<file path="src/rtl/adder_seq_pkg.sv">
`default_nettype none
// +--------------------------------------------------------------------------+
// | Package : adder_seq_pkg                                                  |
// | Purpose : Shared types and constants for the time-shared wide adder      |
// |           sequencer (adder_seq_ctrl) and its slice adder (adder_slice).  |
// | Contents: state_t       - FSM state encoding (2 bits)                    |
// |           C_DEF_WORDS   - default number of slices per operation         |
// |           C_DEF_SLICE   - default slice adder width in bits              |
// |           idx_width()   - ceil(log2(n)) clamped to a minimum of 1 bit    |
// | Revision: 1.0 - initial release                                          |
// +--------------------------------------------------------------------------+
package adder_seq_pkg;

  typedef enum logic [1:0] {
    S_IDLE = 2'd0,
    S_RUN  = 2'd1,
    S_DONE = 2'd2
  } state_t;

  localparam int C_DEF_WORDS = 4;
  localparam int C_DEF_SLICE = 8;

  // Counter width for values 0..n-1; a single-valued counter still needs one
  // bit so that the register has a legal declaration.
  function automatic int idx_width(input int n);
    return (n > 1) ? $clog2(n) : 1;
  endfunction

endpackage

`default_nettype wire

</file>
<file path="src/rtl/adder_slice.sv">
`default_nettype none
// +--------------------------------------------------------------------------+
// | Module  : adder_slice                                                    |
// | Purpose : Combinational WIDTH-bit adder with carry in and carry out.     |
// |           This is the only arithmetic element of the sequencer; it is    |
// |           reused once per cycle for every slice of a wide operation.     |
// | Params  : WIDTH  - slice width in bits                                   |
// | Ports   : a, b   in  WIDTH  slice operands                               |
// |           c_in   in  1      carry into bit 0                             |
// |           sum    out WIDTH  slice sum                                    |
// |           c_out  out 1      carry out of bit WIDTH-1                     |
// | Revision: 1.0 - initial release                                          |
// +--------------------------------------------------------------------------+
module adder_slice
  import adder_seq_pkg::*;
#(
  parameter int WIDTH = C_DEF_SLICE
) (
  input  logic [WIDTH-1:0] a,
  input  logic [WIDTH-1:0] b,
  input  logic             c_in,
  output logic [WIDTH-1:0] sum,
  output logic             c_out
);

  // One extra result bit captures the carry; this maps onto a plain ripple
  // carry chain, which is the path the sequencer is timed against.
  logic [WIDTH:0] w_full;

  assign w_full = {1'b0, a} + {1'b0, b} + {{WIDTH{1'b0}}, c_in};
  assign sum    = w_full[WIDTH-1:0];
  assign c_out  = w_full[WIDTH];

endmodule

`default_nettype wire

</file>
<file path="src/rtl/adder_seq_ctrl.sv">
`default_nettype none
// +--------------------------------------------------------------------------+
// | Module  : adder_seq_ctrl                                                 |
// | Purpose : Wide (WORDS*SLICE bit) adder built by time-sharing a single    |
// |           SLICE-bit adder, one slice per cycle, carry chained through a  |
// |           register. Operands arrive on a valid/ready source handshake,   |
// |           the result leaves on a valid/ready sink handshake.             |
// | Params  : WORDS  - slices per operation (>= 1)                           |
// |           SLICE  - slice adder width in bits                             |
// | Ports   : clk, rst          clock, asynchronous active-high reset        |
// |           in_valid/in_ready operand handshake (ready only when idle)     |
// |           a, b, c_in        operands and carry in, latched on accept     |
// |           sub               (ADDER_SEQ_SUB_EN only) 1 = a - b - c_in     |
// |           out_valid/out_ready result handshake                           |
// |           sum, c_out        registered result and top carry              |
// |           busy              high while computing or holding a result     |
// | Config  : define ADDER_SEQ_SUB_EN to add the sub port (subtraction via   |
// |           inverted B slice and inverted initial carry).                  |
// | Revision: 1.0 - initial release                                          |
// +--------------------------------------------------------------------------+
module adder_seq_ctrl
  import adder_seq_pkg::*;
#(
  parameter int WORDS = C_DEF_WORDS,
  parameter int SLICE = C_DEF_SLICE
) (
  input  logic                     clk,
  input  logic                     rst,
  input  logic                     in_valid,
  output logic                     in_ready,
  input  logic [WORDS*SLICE-1:0]   a,
  input  logic [WORDS*SLICE-1:0]   b,
  input  logic                     c_in,
`ifdef ADDER_SEQ_SUB_EN
  input  logic                     sub,
`endif
  output logic                     out_valid,
  input  logic                     out_ready,
  output logic [WORDS*SLICE-1:0]   sum,
  output logic                     c_out,
  output logic                     busy
);

  localparam int C_WIDTH  = WORDS * SLICE;
  localparam int C_IDX_W  = idx_width(WORDS);
  localparam int C_BASE_W = idx_width(C_WIDTH);

  localparam logic [C_IDX_W-1:0] C_LAST_IDX = C_IDX_W'(WORDS - 1);

  // ---------------------------------------------------------------------
  // State and datapath registers
  // ---------------------------------------------------------------------
  state_t               r_state;
  state_t               w_state_next;

  logic [C_WIDTH-1:0]   r_a;
  logic [C_WIDTH-1:0]   r_b;
  logic [C_WIDTH-1:0]   r_sum;
  logic                 r_carry;
  logic                 r_c_out;
  logic [C_IDX_W-1:0]   r_idx;

  logic                 w_accept;
  logic                 w_last;
  logic                 w_carry_init;
  logic [C_BASE_W-1:0]  w_base;
  logic [SLICE-1:0]     w_a_slice;
  logic [SLICE-1:0]     w_b_slice;
  logic [SLICE-1:0]     w_slice_sum;
  logic                 w_slice_cout;

`ifdef ADDER_SEQ_SUB_EN
  logic                 r_sub;

  // a - b - borrow == a + ~b + ~borrow; carry out of 1 then means no borrow.
  assign w_carry_init = sub ? ~c_in : c_in;
  assign w_b_slice    = r_sub ? ~r_b[w_base +: SLICE] : r_b[w_base +: SLICE];
`else
  assign w_carry_init = c_in;
  assign w_b_slice    = r_b[w_base +: SLICE];
`endif

  assign w_accept  = in_valid && in_ready;
  assign w_last    = (r_idx == C_LAST_IDX);
  assign w_base    = C_BASE_W'(r_idx) * C_BASE_W'(SLICE);
  assign w_a_slice = r_a[w_base +: SLICE];

  // ---------------------------------------------------------------------
  // Shared slice adder, fed by the idx-selected operand slices
  // ---------------------------------------------------------------------
  adder_slice #(
    .WIDTH (SLICE)
  ) u_slice (
    .a     (w_a_slice),
    .b     (w_b_slice),
    .c_in  (r_carry),
    .sum   (w_slice_sum),
    .c_out (w_slice_cout)
  );

  // ---------------------------------------------------------------------
  // FSM next-state and handshake outputs
  // ---------------------------------------------------------------------
  always_comb begin
    w_state_next = r_state;
    in_ready     = 1'b0;
    out_valid    = 1'b0;
    busy         = 1'b0;

    case (r_state)
      S_IDLE: begin
        in_ready = 1'b1;
        if (in_valid) begin
          w_state_next = S_RUN;
        end
      end
      S_RUN: begin
        busy = 1'b1;
        if (w_last) begin
          w_state_next = S_DONE;
        end
      end
      S_DONE: begin
        busy      = 1'b1;
        out_valid = 1'b1;
        if (out_ready) begin
          w_state_next = S_IDLE;
        end
      end
      default: begin
        w_state_next = S_IDLE;
      end
    endcase
  end

  // ---------------------------------------------------------------------
  // Sequential state
  // ---------------------------------------------------------------------
  always_ff @(posedge clk or posedge rst) begin
    if (rst) begin
      r_state <= S_IDLE;
      r_a     <= '0;
      r_b     <= '0;
      r_sum   <= '0;
      r_carry <= 1'b0;
      r_c_out <= 1'b0;
      r_idx   <= '0;
`ifdef ADDER_SEQ_SUB_EN
      r_sub   <= 1'b0;
`endif
    end else begin
      r_state <= w_state_next;

      if (w_accept) begin
        r_a     <= a;
        r_b     <= b;
        r_carry <= w_carry_init;
        r_idx   <= '0;
`ifdef ADDER_SEQ_SUB_EN
        r_sub   <= sub;
`endif
      end

      // The result register is overwritten slice by slice; outside RUN it
      // holds the last completed result.
      if (r_state == S_RUN) begin
        r_sum[w_base +: SLICE] <= w_slice_sum;
        r_carry                <= w_slice_cout;
        if (w_last) begin
          r_c_out <= w_slice_cout;
          // Park the counter at 0 so it never steps past WORDS-1.
          r_idx   <= '0;
        end else begin
          r_idx   <= r_idx + 1'b1;
        end
      end
    end
  end

  assign sum   = r_sum;
  assign c_out = r_c_out;

endmodule

`default_nettype wire

</file>
<file path="config.mk">
export PLATFORM = asap7
export DESIGN_NAME = adder_seq_ctrl
export DESIGN_NICKNAME = d
export VERILOG_FILES = /design/src/rtl/adder_seq_pkg.sv /design/src/rtl/adder_slice.sv /design/src/rtl/adder_seq_ctrl.sv
export SDC_FILE = /design/constraint.sdc
export NUM_CORES = 1
export LEC_CHECK = 0
export BUFFER_PORTS_ARGS = -buffer_cell BUFx3_ASAP7_75t_R
export CORE_MARGIN = 1.5
export CORE_UTILIZATION = 50
export CORNER = BC
export CTS_CLUSTER_SIZE = 20
export DETAILED_ROUTE_END_ITERATION = 6
export HOLD_SLACK_MARGIN = 8.0
export PLACE_DENSITY_LB_ADDON = 0.08
export SLEW_MARGIN = 30
export SYNTH_ARGS = -nofsm -noshare
export SYNTH_HDL_FRONTEND = slang
export SYNTH_HIERARCHICAL = 1
export SYNTH_MINIMUM_KEEP_SIZE = 0
export SYNTH_SLANG_ARGS = --single-unit
</file>
<file path="constraint.sdc">
# times in ps, capacitances in fF
create_clock -name clk -period 712 [get_ports clk]
set_clock_uncertainty 10 [all_clocks]
set_input_delay 142.4 -clock clk [delete_from_list [all_inputs] [get_ports clk]]
set_output_delay 142.4 -clock clk [all_outputs]
set_load 0.5 [all_outputs]
</file>
==> results.py, run 1 <==
metrics = {
    "timing": {
        "worst_pin_slew_ps": 180,
        "timing.final.hold_violations": 0,
        "min_period_ps": 466,
        "setup_viol_count_final": 0,
        "rsz0062_at_grt": "no",
        "min_period_over_period": 0.655,
        "timing.final.max_slew_violations": 0,
        "slew_headroom": 0.438,
        "final.setup.tns_ps": 0,
        "max_freq_mhz": 2150,
    },
    "grt": {
        "number_of_global_route_vias_before_repair": 5012,
        "global_route.usage.total": 0.0795,
        "pin_count_of_the_biggest_net_entering_global_routing": 75,
        "grt_overflow_total": 0,
        "grt_pass1_wl_um": 2530,
    },
    "detailed_routing": {
        "post-route-drc-count": 0,
        "drtPass1Iterations": 4,
        "wl_m3_um": 768,
        "wirelength_um": 1600,
        "routed_wire_length_per_instance_um": 1.96,
        "vias_per_cell": 6.60,
        "m4WireLength_um": 139,
        "number_of_violations_reported_at_the_end_of_detailed_routing_iteration_0": 231,
        "antenna_violating_nets_post_route": 0,
        "via_count": 5391,
        "drt-m2-wl_um": 617,
    },
    "clock_network": {
        "clk_path_buf_depth": 2,
        "clk_pin_slew_worst_paths_ps": 22,
        "cts_root_buffer": "BUFx4",
        "cts.htree.levels": 3,
        "cts_made_buffers": 9,
        "cts_tree": "built",
        "post_cts_setup_buffer_count": 0,
        "post_cts_resize_count": 0,
        "worst_skew_pair.late_latency_ps": 50,
        "clkSinkCount": 102,
        "cts_hold_repair.buffers": 0,
    },
    "setup_path": {
        "critPathKind": "reg2reg",
        "timing.critical_path.to_type": "register",
        "cp.required_ps": 741,
        "timing.critical_path.cells": "INVx1 > OA211x2 > AO21x1 > FAx1 > INVx3 > FAx1 > INVx1 > MAJx2 > MAJx2 > AO21x1 > XOR2x2 > AND5x1 > AO21x1",
        "critical_path_s_largest_stage_delay_ps": 88,
        "critical_path.most_common_cell": "AO21x1",
        "critical_path_arrival_ps": 495,
        "crit_fanout": 28,
        "crit_path_top_delay_cell": "DFFASRHQNx1",
        "setup.worst_path.start_class": "register",
    },
    "yosys": {
        "synth.yosys.seq_area_share": 0.477,
        "number_of_synthesized_register_bits": 102,
        "postSynthCellCount": 536,
        "yosysWarnings": 33,
        "syn_area_cell_um2": 0.151,
        "post_synth_num_cell_types": 41,
        "syn_area_um2": 81.1,
    },
    "die": {
        "top_level_ports": 105,
        "cell_rows": 46,
        "core-area_um2": 158,
        "die_y_extent_um": 15.7,
        "initial_utilization": 0.515,
        "dieWidth_um": 15.7,
        "floorplan.die_area_um2": 248,
    },
    "cells_and_area": {
        "diodes": 0,
        "finish.net_count": 792,
        "final_cells": 817,
        "stdcell_area_um2": 94.6,
        "share_of_final_layout_standard_cells_stronger_than_drive_strength_1": 0.389,
        "area_growth_syn_to_layout_pct": 16.6,
    },
    "job": {
        "maxCapViolCount": 0,
    },
    "placed_design": {
        "detailed_place.area_um2": 92.4,
        "dp.final_hpwl_um": 1210,
        "routabilityCongestion": 0.562,
        "dpl.cell_count": 800,
        "port_buffers": 104,
    },
    "worst_hold_path": {
        "holdCritPathClass": "reg2reg",
    },
    "run_status": {
        "run_status": "finished clean",
    },
}
==> path summary, 6_finish.rpt <==
| check | startpoint | to | slack [ps] | cells past startpoint |
|---|---|---|---|---|
| max | r_idx[1]$_DFFE_PP0P_ | sum[22]$_DFFE_PP0P_ | 246 | 13 |
| min | r_a[8]$_DFFE_PP0P_ | r_a[8]$_DFFE_PP0P_ | 38 | 2 |
| max reg2reg | r_idx[1]$_DFFE_PP0P_ | sum[22]$_DFFE_PP0P_ | 246 | 13 |
| min reg2reg | r_a[8]$_DFFE_PP0P_ | r_a[8]$_DFFE_PP0P_ | 38 | 2 |
| max in group asynchronous | rst | r_idx[0]$_DFFE_PP0P_ | 468 | 3 |
| min in group asynchronous | rst | r_a[21]$_DFFE_PP0P_ | 97 | 2 |
==> per-stage QoR <==
| step | utilization | setup WS (ps) | hold slack [ps] |
|---|---|---|---|
| 3_3_place_gp | 0.586 | 257 | 38.0 |
| 5_1_grt | 0.600 | 230 | 40.0 |
| 3_5_place_dp | 0.586 | 251 | 38.1 |
| 4_1_cts | 0.596 | 248 | 38.4 |
| 6_report | 0.600 | 246 | 38.2 |
| 2_1_floorplan | - | 361 | 36.2 |
==> worst max-delay path: cells and delay by family (launching register included) <==
family / cells / cell delay, ps
AOI/OAI and AO/OA: 4 / 108
xor gates and xnor gates: 1 / 28
adders and majority gates: 4 / 91
buffers and inverters: 3 / 93
DFF: 1 / 88
and+or+nand+nor: 1 / 31
==> sequential cells by signal, indices dropped and copies added (netlist names) <==
signal and count:
r_state 2, r_a 32, c_out 1, r_idx 2
r_b 32, sum 32, r_carry 1
==> placed cells by master (no fill, tap or decap), types with 7 or more instances in the layout <==
| cell type | n |
|---|---|
| AND3x1 | 20 |
| BUFx4 | 9 |
| OR2x2 | 16 |
| AND2x2 | 7 |
| MAJx2 | 7 |
| XOR2x2 | 10 |
| NAND2x1 | 81 |
| OA21x2 | 66 |
| DFFASRHQNx1 | 102 |
| OA211x2 | 17 |
| OAI21x1 | 17 |
| AND5x1 | 8 |
| BUFx3 | 106 |
| TIEHIx1 | 102 |
| INVx1 | 56 |
| AO21x2 | 20 |
| AO21x1 | 34 |
| AND4x1 | 9 |
==> cell type report <==
cell class              instances  area [um2]
fillers                       897        63.0
clock buffers                  12        1.24
clock inverters                 3       0.248
flip-flops and latches        102        38.7
inverters                      60        2.73
tie cells                     102        4.46
repair buffers                109        10.1
well taps                      92        2.68
multi-input cells             337        34.5
==> synthesized netlist by cell type (all sizes together) <==
| library cell | number | area share |
|---|---|---|
| INV | 60 | 0.033 |
| AO221 | 1 | 0.0018 |
| BUF | 36 | 0.064 |
| FA | 2 | 0.0050 |
| OR2 | 18 | 0.020 |
| OR3 | 2 | 0.0022 |
| DFFASRHQN | 102 | 0.48 |
| MAJ | 7 | 0.011 |
| OA21 | 66 | 0.083 |
| AOI21 | 1 | 0.0014 |
| AO32 | 1 | 0.0014 |
| AND3 | 20 | 0.022 |
| AND4 | 9 | 0.011 |
| NAND3 | 1 | 0.0036 |
| AND5 | 8 | 0.012 |
| AND2 | 9 | 0.011 |
| TIEHI | 1 | 0.00054 |
| AO21 | 54 | 0.062 |
| XOR2 | 10 | 0.020 |
| OR4 | 3 | 0.0041 |
| AOI211 | 2 | 0.0043 |
| NOR2 | 3 | 0.0040 |
| NOR3 | 1 | 0.0020 |
| NAND2 | 82 | 0.089 |
| OA211 | 17 | 0.024 |
| XNOR2 | 2 | 0.0040 |
| OAI21 | 17 | 0.024 |
| AO22 | 1 | 0.0016 |
==> cell families (layout without fill, tap and decap cells) <==
kind of cell	Yosys count	count (layout)	share of synthesized area
other	1	102	0.000539
xor gates and xnor gates	12	12	0.0237
and+or+nand+nor	156	156	0.181
AOI/OAI and AO/OA	160	160	0.204
buffers and inverters	96	184	0.0976
DFF	102	102	0.477
adders and majority gates	9	9	0.0164
==> per-layer routing <==
layer | track usage | part of all wire | vias up
M1 | - | - | 2039
M2 | 0.183 | 0.38 | 2984
M3 | 0.154 | 0.48 | 311
M4 | 0.0237 | 0.087 | 57
M5 | 0.0303 | 0.048 | 0
M6 | 0 | 0 | 0
M7 | 0 | 0 | -
Power of run 1 is left out: the tool's default activity adds up to more than one toggle a clock period on the data nets, which glitch-free logic cannot reach.
==> run 2: changes to the inputs <==
==> constraint.sdc (replaced) <==
# times in ps, capacitances in fF
create_clock -name clk -period 450 [get_ports clk]
set_clock_uncertainty 10 [all_clocks]
set_input_delay 90 -clock clk [delete_from_list [all_inputs] [get_ports clk]]
set_output_delay 90 -clock clk [all_outputs]
set_load 0.5 [all_outputs]
==> run 2 against run 1 <==
  * Flip-flop and latch count is the same
  * Routed wire length grew 0.94%
  * Critical endpoint unchanged
  * Via count shrank 0.19%
  * First-iteration DRC count shrank 25%
  * Maximum frequency grew 24%
  * Setup slack lost 170 ps
  * Final cell count grew 0.49%
  * Register-to-register slack lost 170 ps
  * Final area is essentially flat
  * Worst hold slack gained 0.38 ps
  * Sequential share of layout area is essentially flat
==> results.py, run 2 (synthesis gave the netlist of run 1 again) <==
metrics = {
    "die": {
        "initial_utilization": 0.515,
        "floorplan.die_area_um2": 248,
        "cell_rows": 46,
        "core-area_um2": 158,
        "die_y_extent_um": 15.7,
        "dieWidth_um": 15.7,
        "top_level_ports": 105,
    },
    "clock_network": {
        "worst_skew_pair.late_latency_ps": 50,
        "post_cts_setup_buffer_count": 0,
        "cts_tree": "built",
        "post_cts_resize_count": 0,
        "clk_path_buf_depth": 2,
        "cts_root_buffer": "BUFx4",
        "clkSinkCount": 102,
        "cts_made_buffers": 9,
        "clk_pin_slew_worst_paths_ps": 22,
        "cts_hold_repair.buffers": 0,
        "cts.htree.levels": 3,
    },
    "setup_path": {
        "timing.critical_path.to_type": "register",
        "setup.worst_path.start_class": "register",
        "critical_path_arrival_ps": 402,
        "timing.critical_path.cells": "BUFx3 > NAND2x1 > OA211x2 > AO21x2 > FAx1 > INVx1 > MAJx2 > MAJx2 > AO21x1 > XOR2x2 > AND5x1 > AO21x1",
        "cp.required_ps": 477,
        "crit_fanout": 39,
        "critPathKind": "reg2reg",
        "critical_path_s_largest_stage_delay_ps": 75,
        "crit_path_top_delay_cell": "DFFASRHQNx1",
    },
    "timing": {
        "final.setup.tns_ps": 0,
        "timing.final.max_slew_violations": 0,
        "max_freq_mhz": 2670,
        "min_period_ps": 375,
        "rsz0062_at_grt": "no",
        "setup_viol_count_final": 0,
        "worst_pin_slew_ps": 266,
        "timing.final.hold_violations": 0,
        "worst_hold_slack_ps": 38.6,
        "slew_headroom": 0.168,
        "min_period_over_period": 0.833,
    },
    "detailed_routing": {
        "drt-m2-wl_um": 644,
        "antenna_violating_nets_post_route": 0,
        "wirelength_um": 1620,
        "top_layer": "M5",
        "wl_m3_um": 776,
        "post-route-drc-count": 0,
        "vias_per_cell": 6.55,
        "m4WireLength_um": 126,
        "routed_wire_length_per_instance_um": 1.97,
        "drtPass1Iterations": 3,
        "number_of_violations_reported_at_the_end_of_detailed_routing_iteration_0": 173,
        "via_count": 5381,
    },
    "grt": {
        "grt_overflow_total": 0,
        "global_route.usage.total": 0.0802,
        "number_of_global_route_vias_before_repair": 4948,
        "grt_pass1_wl_um": 2550,
        "pin_count_of_the_biggest_net_entering_global_routing": 91,
    },
    "run_status": {
        "run_status": "finished clean",
    },
    "job": {
        "maxCapViolCount": 0,
    },
    "worst_hold_path": {
        "holdCritPathClass": "reg2reg",
    },
    "cells_and_area": {
        "area_growth_syn_to_layout_pct": 16.6,
        "diodes": 0,
        "n_fill_cell": 880,
        "commonest_non_fill_non_tap_cell_in_the_layout": "BUFx3",
        "share_of_final_layout_standard_cells_stronger_than_drive_strength_1": 0.392,
        "finish.net_count": 795,
        "most-common-layout-cells": "BUFx3 (110), DFFASRHQNx1 (102), TIEHIx1 (102)",
        "multiInputGateArea_um2": 34.5,
        "layout.area.seq_um2": 38.7,
    },
    "placed_design": {
        "port_buffers": 104,
        "routabilityCongestion": 0.553,
        "dp.final_hpwl_um": 1240,
    },
}
run 2: path summary, 6_finish.rpt:
kind / start / endpoint / slack, ps / depth (start not counted)
worst max-delay path: r_idx[0]$_DFFE_PP0P_ / sum[22]$_DFFE_PP0P_ / 75 / 12
worst min-delay path: sum[7]$_DFFE_PP0P_ / sum[7]$_DFFE_PP0P_ / 39 / 2
worst max register to register: r_idx[0]$_DFFE_PP0P_ / sum[22]$_DFFE_PP0P_ / 75 / 12
worst min register to register: sum[7]$_DFFE_PP0P_ / sum[7]$_DFFE_PP0P_ / 39 / 2
max in group asynchronous: rst / r_b[7]$_DFFE_PP0P_ / 258 / 3
min in group asynchronous: rst / r_a[19]$_DFFE_PP0P_ / 54 / 2
run 2: worst max-delay path, delay by kind of cell (launching register included):
family                   cells  cell delay, ps
AND/OR/NAND/NOR              2              40
XOR/XNOR                     1              27
adder cells (fa/ha/maj)      3              66
flip-flops                   1              75
buffers and inverters        2              59
AO/OA/AOI/OAI                4              79
run 2: per-layer routing:
layer  up-vias  GRT usage
M5           0     0.0293
M6           0          0
M7           -          0
M4          61     0.0231
M1        2046          -
M3         274      0.153
M2        3000      0.188
run 2: cell type report:
| type | count | area share |
|---|---|---|
| clock buffer | 11 | 0.0130 |
| clock inverter | 5 | 0.00416 |
| inverter | 60 | 0.0288 |
| multi-input combinational | 337 | 0.365 |
| sequential | 102 | 0.409 |
| tap | 92 | 0.0284 |
| tie | 102 | 0.0472 |
| timing repair buffer | 112 | 0.105 |
run 2: metrics by stage:
step	worst slack (ps)	util	std cells	instance area [um2]
CTS	73.6	0.600	821	94.6
global route	62.4	0.600	821	94.6
detailed placement	77.2	0.590	805	92.9
finish	75.2	0.600	821	94.6
global placement	83.2	0.590	805	92.9
floorplan	99.5	-	637	85.5
Power of run 2 is left out for the same reason.
==> run 3: changes to the inputs <==
--- a/config.mk
+++ b/config.mk
@@ -5,6 +5,7 @@
 export SDC_FILE = /design/constraint.sdc
 export NUM_CORES = 1
 export LEC_CHECK = 0
+export ABC_AREA = 1
 export BUFFER_PORTS_ARGS = -buffer_cell BUFx3_ASAP7_75t_R
 export CORE_MARGIN = 1.5
 export CORE_UTILIZATION = 50
==> constraint.sdc (replaced) <==
# times in ps, capacitances in fF
create_clock -name clk -period 360 [get_ports clk]
set_clock_uncertainty 10 [all_clocks]
set_input_delay 72 -clock clk [delete_from_list [all_inputs] [get_ports clk]]
set_output_delay 72 -clock clk [all_outputs]
set_load 0.5 [all_outputs]
==> run 3 against run 2 <==
  * Final cell count rose by 12%
  * First-iteration DRC count fell by 46%
  * Worst hold slack lost 24 ps
  * Clock-buffer cell count up 2
  * Highest routed layer unchanged
  * Die area increased by 6.8%
  * Maximum frequency grew 10%
  * Final area rose by 11%
  * Setup slack got worse by 55 ps
==> results.py, run 3 <==
metrics = {
    "run_status": {
        "run_status": "finished clean",
    },
    "cells_and_area": {
        "diodes": 0,
        "share_of_final_layout_standard_cells_stronger_than_drive_strength_1": 0.211,
        "multiInputGateArea_um2": 41.7,
        "finish.utilization": 0.611,
        "n_fill_cell": 961,
        "final_cells": 922,
        "most-common-layout-cells": "NAND2x1 (142), BUFx3 (117), DFFASRHQNx1 (102), TIEHIx1 (102), OAI21x1 (97)",
        "finish.net_count": 892,
        "area_growth_syn_to_layout_pct": 19.1,
        "stdcell_area_um2": 105,
        "commonest_non_fill_non_tap_cell_in_the_layout": "NAND2x1",
        "layout.area.seq_um2": 38.7,
    },
    "detailed_routing": {
        "vias_per_cell": 6.08,
        "routed_wire_length_per_instance_um": 1.81,
        "post-route-drc-count": 0,
        "via_count": 5607,
        "drtPass1Iterations": 2,
        "number_of_violations_reported_at_the_end_of_detailed_routing_iteration_0": 94,
        "wirelength_um": 1670,
        "antenna_violating_nets_post_route": 0,
    },
    "setup_path": {
        "critPathKind": "reg2reg",
        "ff2ff_setup_slack_ps": 20,
        "setup.worst_path.start_class": "register",
        "cp.required_ps": 386,
        "cp_top_delay_family": "flip-flops",
        "crit_path_top_delay_cell": "DFFASRHQNx1",
        "timing.critical_path.cells": "INVx4 > NOR2x2 > AOI22x1 > NAND2x1 > FAx1 > INVx3 > FAx1 > INVx1 > AO21x1 > XOR2x2 > NAND3x1 > NAND2x1",
        "critical_path_arrival_ps": 366,
        "timing.critical_path.to_type": "register",
        "r2r.worst_path.cells": 12,
        "critical_path.n_buffers_inverters": 3,
        "crit-reg2reg-capture": "sum[20]$_DFFE_PP0P_",
        "crit_fanout": 11,
        "critical_path_s_largest_stage_delay_ps": 63,
        "critical_path.reg2reg.startpoint": "r_idx[0]$_DFFE_PP0P_",
    },
    "die": {
        "top_level_ports": 105,
        "core-area_um2": 171,
        "cell_rows": 48,
        "dieWidth_um": 16.3,
        "initial_utilization": 0.513,
        "die_y_extent_um": 16.3,
        "floorplan.die_area_um2": 264,
    },
    "placed_design": {
        "routabilityCongestion": 0.558,
        "detailed_place.area_um2": 103,
        "port_buffers": 104,
        "dpl.cell_count": 906,
        "dp.final_hpwl_um": 1370,
    },
    "grt": {
        "grt_pass1_wl_um": 2720,
        "global_route.usage.total": 0.0791,
        "number_of_global_route_vias_before_repair": 5387,
        "grt_overflow_total": 0,
        "pin_count_of_the_biggest_net_entering_global_routing": 51,
    },
    "yosys": {
        "post_synth_num_cell_types": 28,
        "post_synth_most_frequent_cells": "NAND2x1 (142), DFFASRHQNx1 (102), OAI21x1 (97)",
        "synth_top_area_frac": 0.440,
        "number_of_synthesized_register_bits": 102,
        "syn_area_um2": 88.0,
        "synth.yosys.seq_area_share": 0.440,
        "postSynthCellCount": 617,
        "synth.most_common_cell": "NAND2x1",
        "yosysWarnings": 33,
        "postSynth.topFlopCell": "DFFASRHQNx1",
        "synth_area_leaders": "DFFASRHQNx1 (44%), NAND2x1 (14%), OAI21x1 (13%), NOR2x1 (6.1%), INVx1 (4.7%)",
        "yosysTopAreaCell": "DFFASRHQNx1",
        "syn_area_cell_um2": 0.143,
        "asyncSetResetFlopFracSynth": 1.00,
    },
    "timing": {
        "rsz0062_at_grt": "no",
        "slew_headroom": 0.683,
        "setup_viol_count_final": 0,
        "max_freq_mhz": 2940,
        "worst_pin_slew_ps": 101,
        "min_period_ps": 340,
        "min_period_over_period": 0.944,
        "final.setup.tns_ps": 0,
        "timing.final.max_slew_violations": 0,
        "timing.final.hold_violations": 0,
    },
    "worst_hold_path": {
        "whs_path_depth": 2,
        "min_from": "out_ready",
        "min_to": "r_state[1]$_DFFE_PP0P_",
        "holdCritPathClass": "in2reg",
    },
    "clock_network": {
        "cts_made_buffers": 9,
        "cts_root_buffer": "BUFx4",
        "worst_skew_pair.late_latency_ps": 50,
        "post_cts_setup_buffer_count": 0,
        "cts.htree.levels": 3,
        "clk_path_buf_depth": 2,
        "cts_tree": "built",
        "post_cts_resize_count": 0,
        "clk_pin_slew_worst_paths_ps": 23,
        "cts_hold_repair.buffers": 0,
        "clkSinkCount": 102,
    },
    "job": {
        "maxCapViolCount": 0,
    },
}
==> run 3: changes by cell type after synthesis, sizes merged, moves of 19 or more <==
cell   previous run  this run
OAI21            17        97
NAND2            82       149
AND3             20         0
NOR2              3        65
OA21             66         9
AO21             54         3
INV              60       100
NAND3             1        20
==> run 3: how the worst max path moves through the flow <==
stage                         start             endpoint  slack [ps]  cells after the start
6_report       r_idx[0]$_DFFE_PP0P_  sum[20]$_DFFE_PP0P_          20                     12
5_1_grt        r_idx[0]$_DFFE_PP0P_  sum[20]$_DFFE_PP0P_           8                     12
4_1_cts        r_idx[0]$_DFFE_PP0P_  sum[20]$_DFFE_PP0P_          20                     12
3_5_place_dp   r_idx[0]$_DFFE_PP0P_  sum[20]$_DFFE_PP0P_          26                     12
3_3_place_gp   r_idx[0]$_DFFE_PP0P_  sum[20]$_DFFE_PP0P_          32                     11
2_1_floorplan  r_idx[0]$_DFFE_PP0P_  sum[12]$_DFFE_PP0P_          33                     14
==> run 3: logic make-up (layout without fill, tap and decap cells) <==
group,Yosys count,in the layout,synth area share
AOI/OAI and AO/OA,134,134,0.181
xor gates and xnor gates,15,15,0.0282
adders and majority gates,2,2,0.00464
buffers and inverters,127,235,0.0865
DFF,102,102,0.440
other,1,102,0.000497
and+or+nand+nor,236,236,0.259
==> run 3: per-layer routing <==
metal / wire [um] / global-route usage / vias to the layer above
M1: - / - / 2196
M2: 645 / 0.176 / 3099
M3: 825 / 0.159 / 255
M4: 130 / 0.0265 / 57
M5: 66 / 0.0233 / 0
M6: 0 / 0 / 0
M7: 0 / 0 / -
==> run 3: stage by stage <==
step / hold slack, ps / setup WS (ps)
floorplan: 26.9 / 33.1
global placement: 28.2 / 32.5
detailed placement: 28.1 / 26.0
CTS: 13.6 / 20.4
global route: 12.2 / 7.69
finish: 15.0 / 20.0
==> run 3: final cells by class <==
| cell class | instances | area share |
|---|---|---|
| clock buffers | 13 | 0.0177 |
| clock inverters | 3 | 0.00237 |
| inverters | 100 | 0.0431 |
| multi-input cells | 387 | 0.398 |
| flip-flops and latches | 102 | 0.369 |
| well taps | 96 | 0.0267 |
| tie cells | 102 | 0.0426 |
| repair buffers | 119 | 0.100 |
Power of run 3 is left out for the same reason.
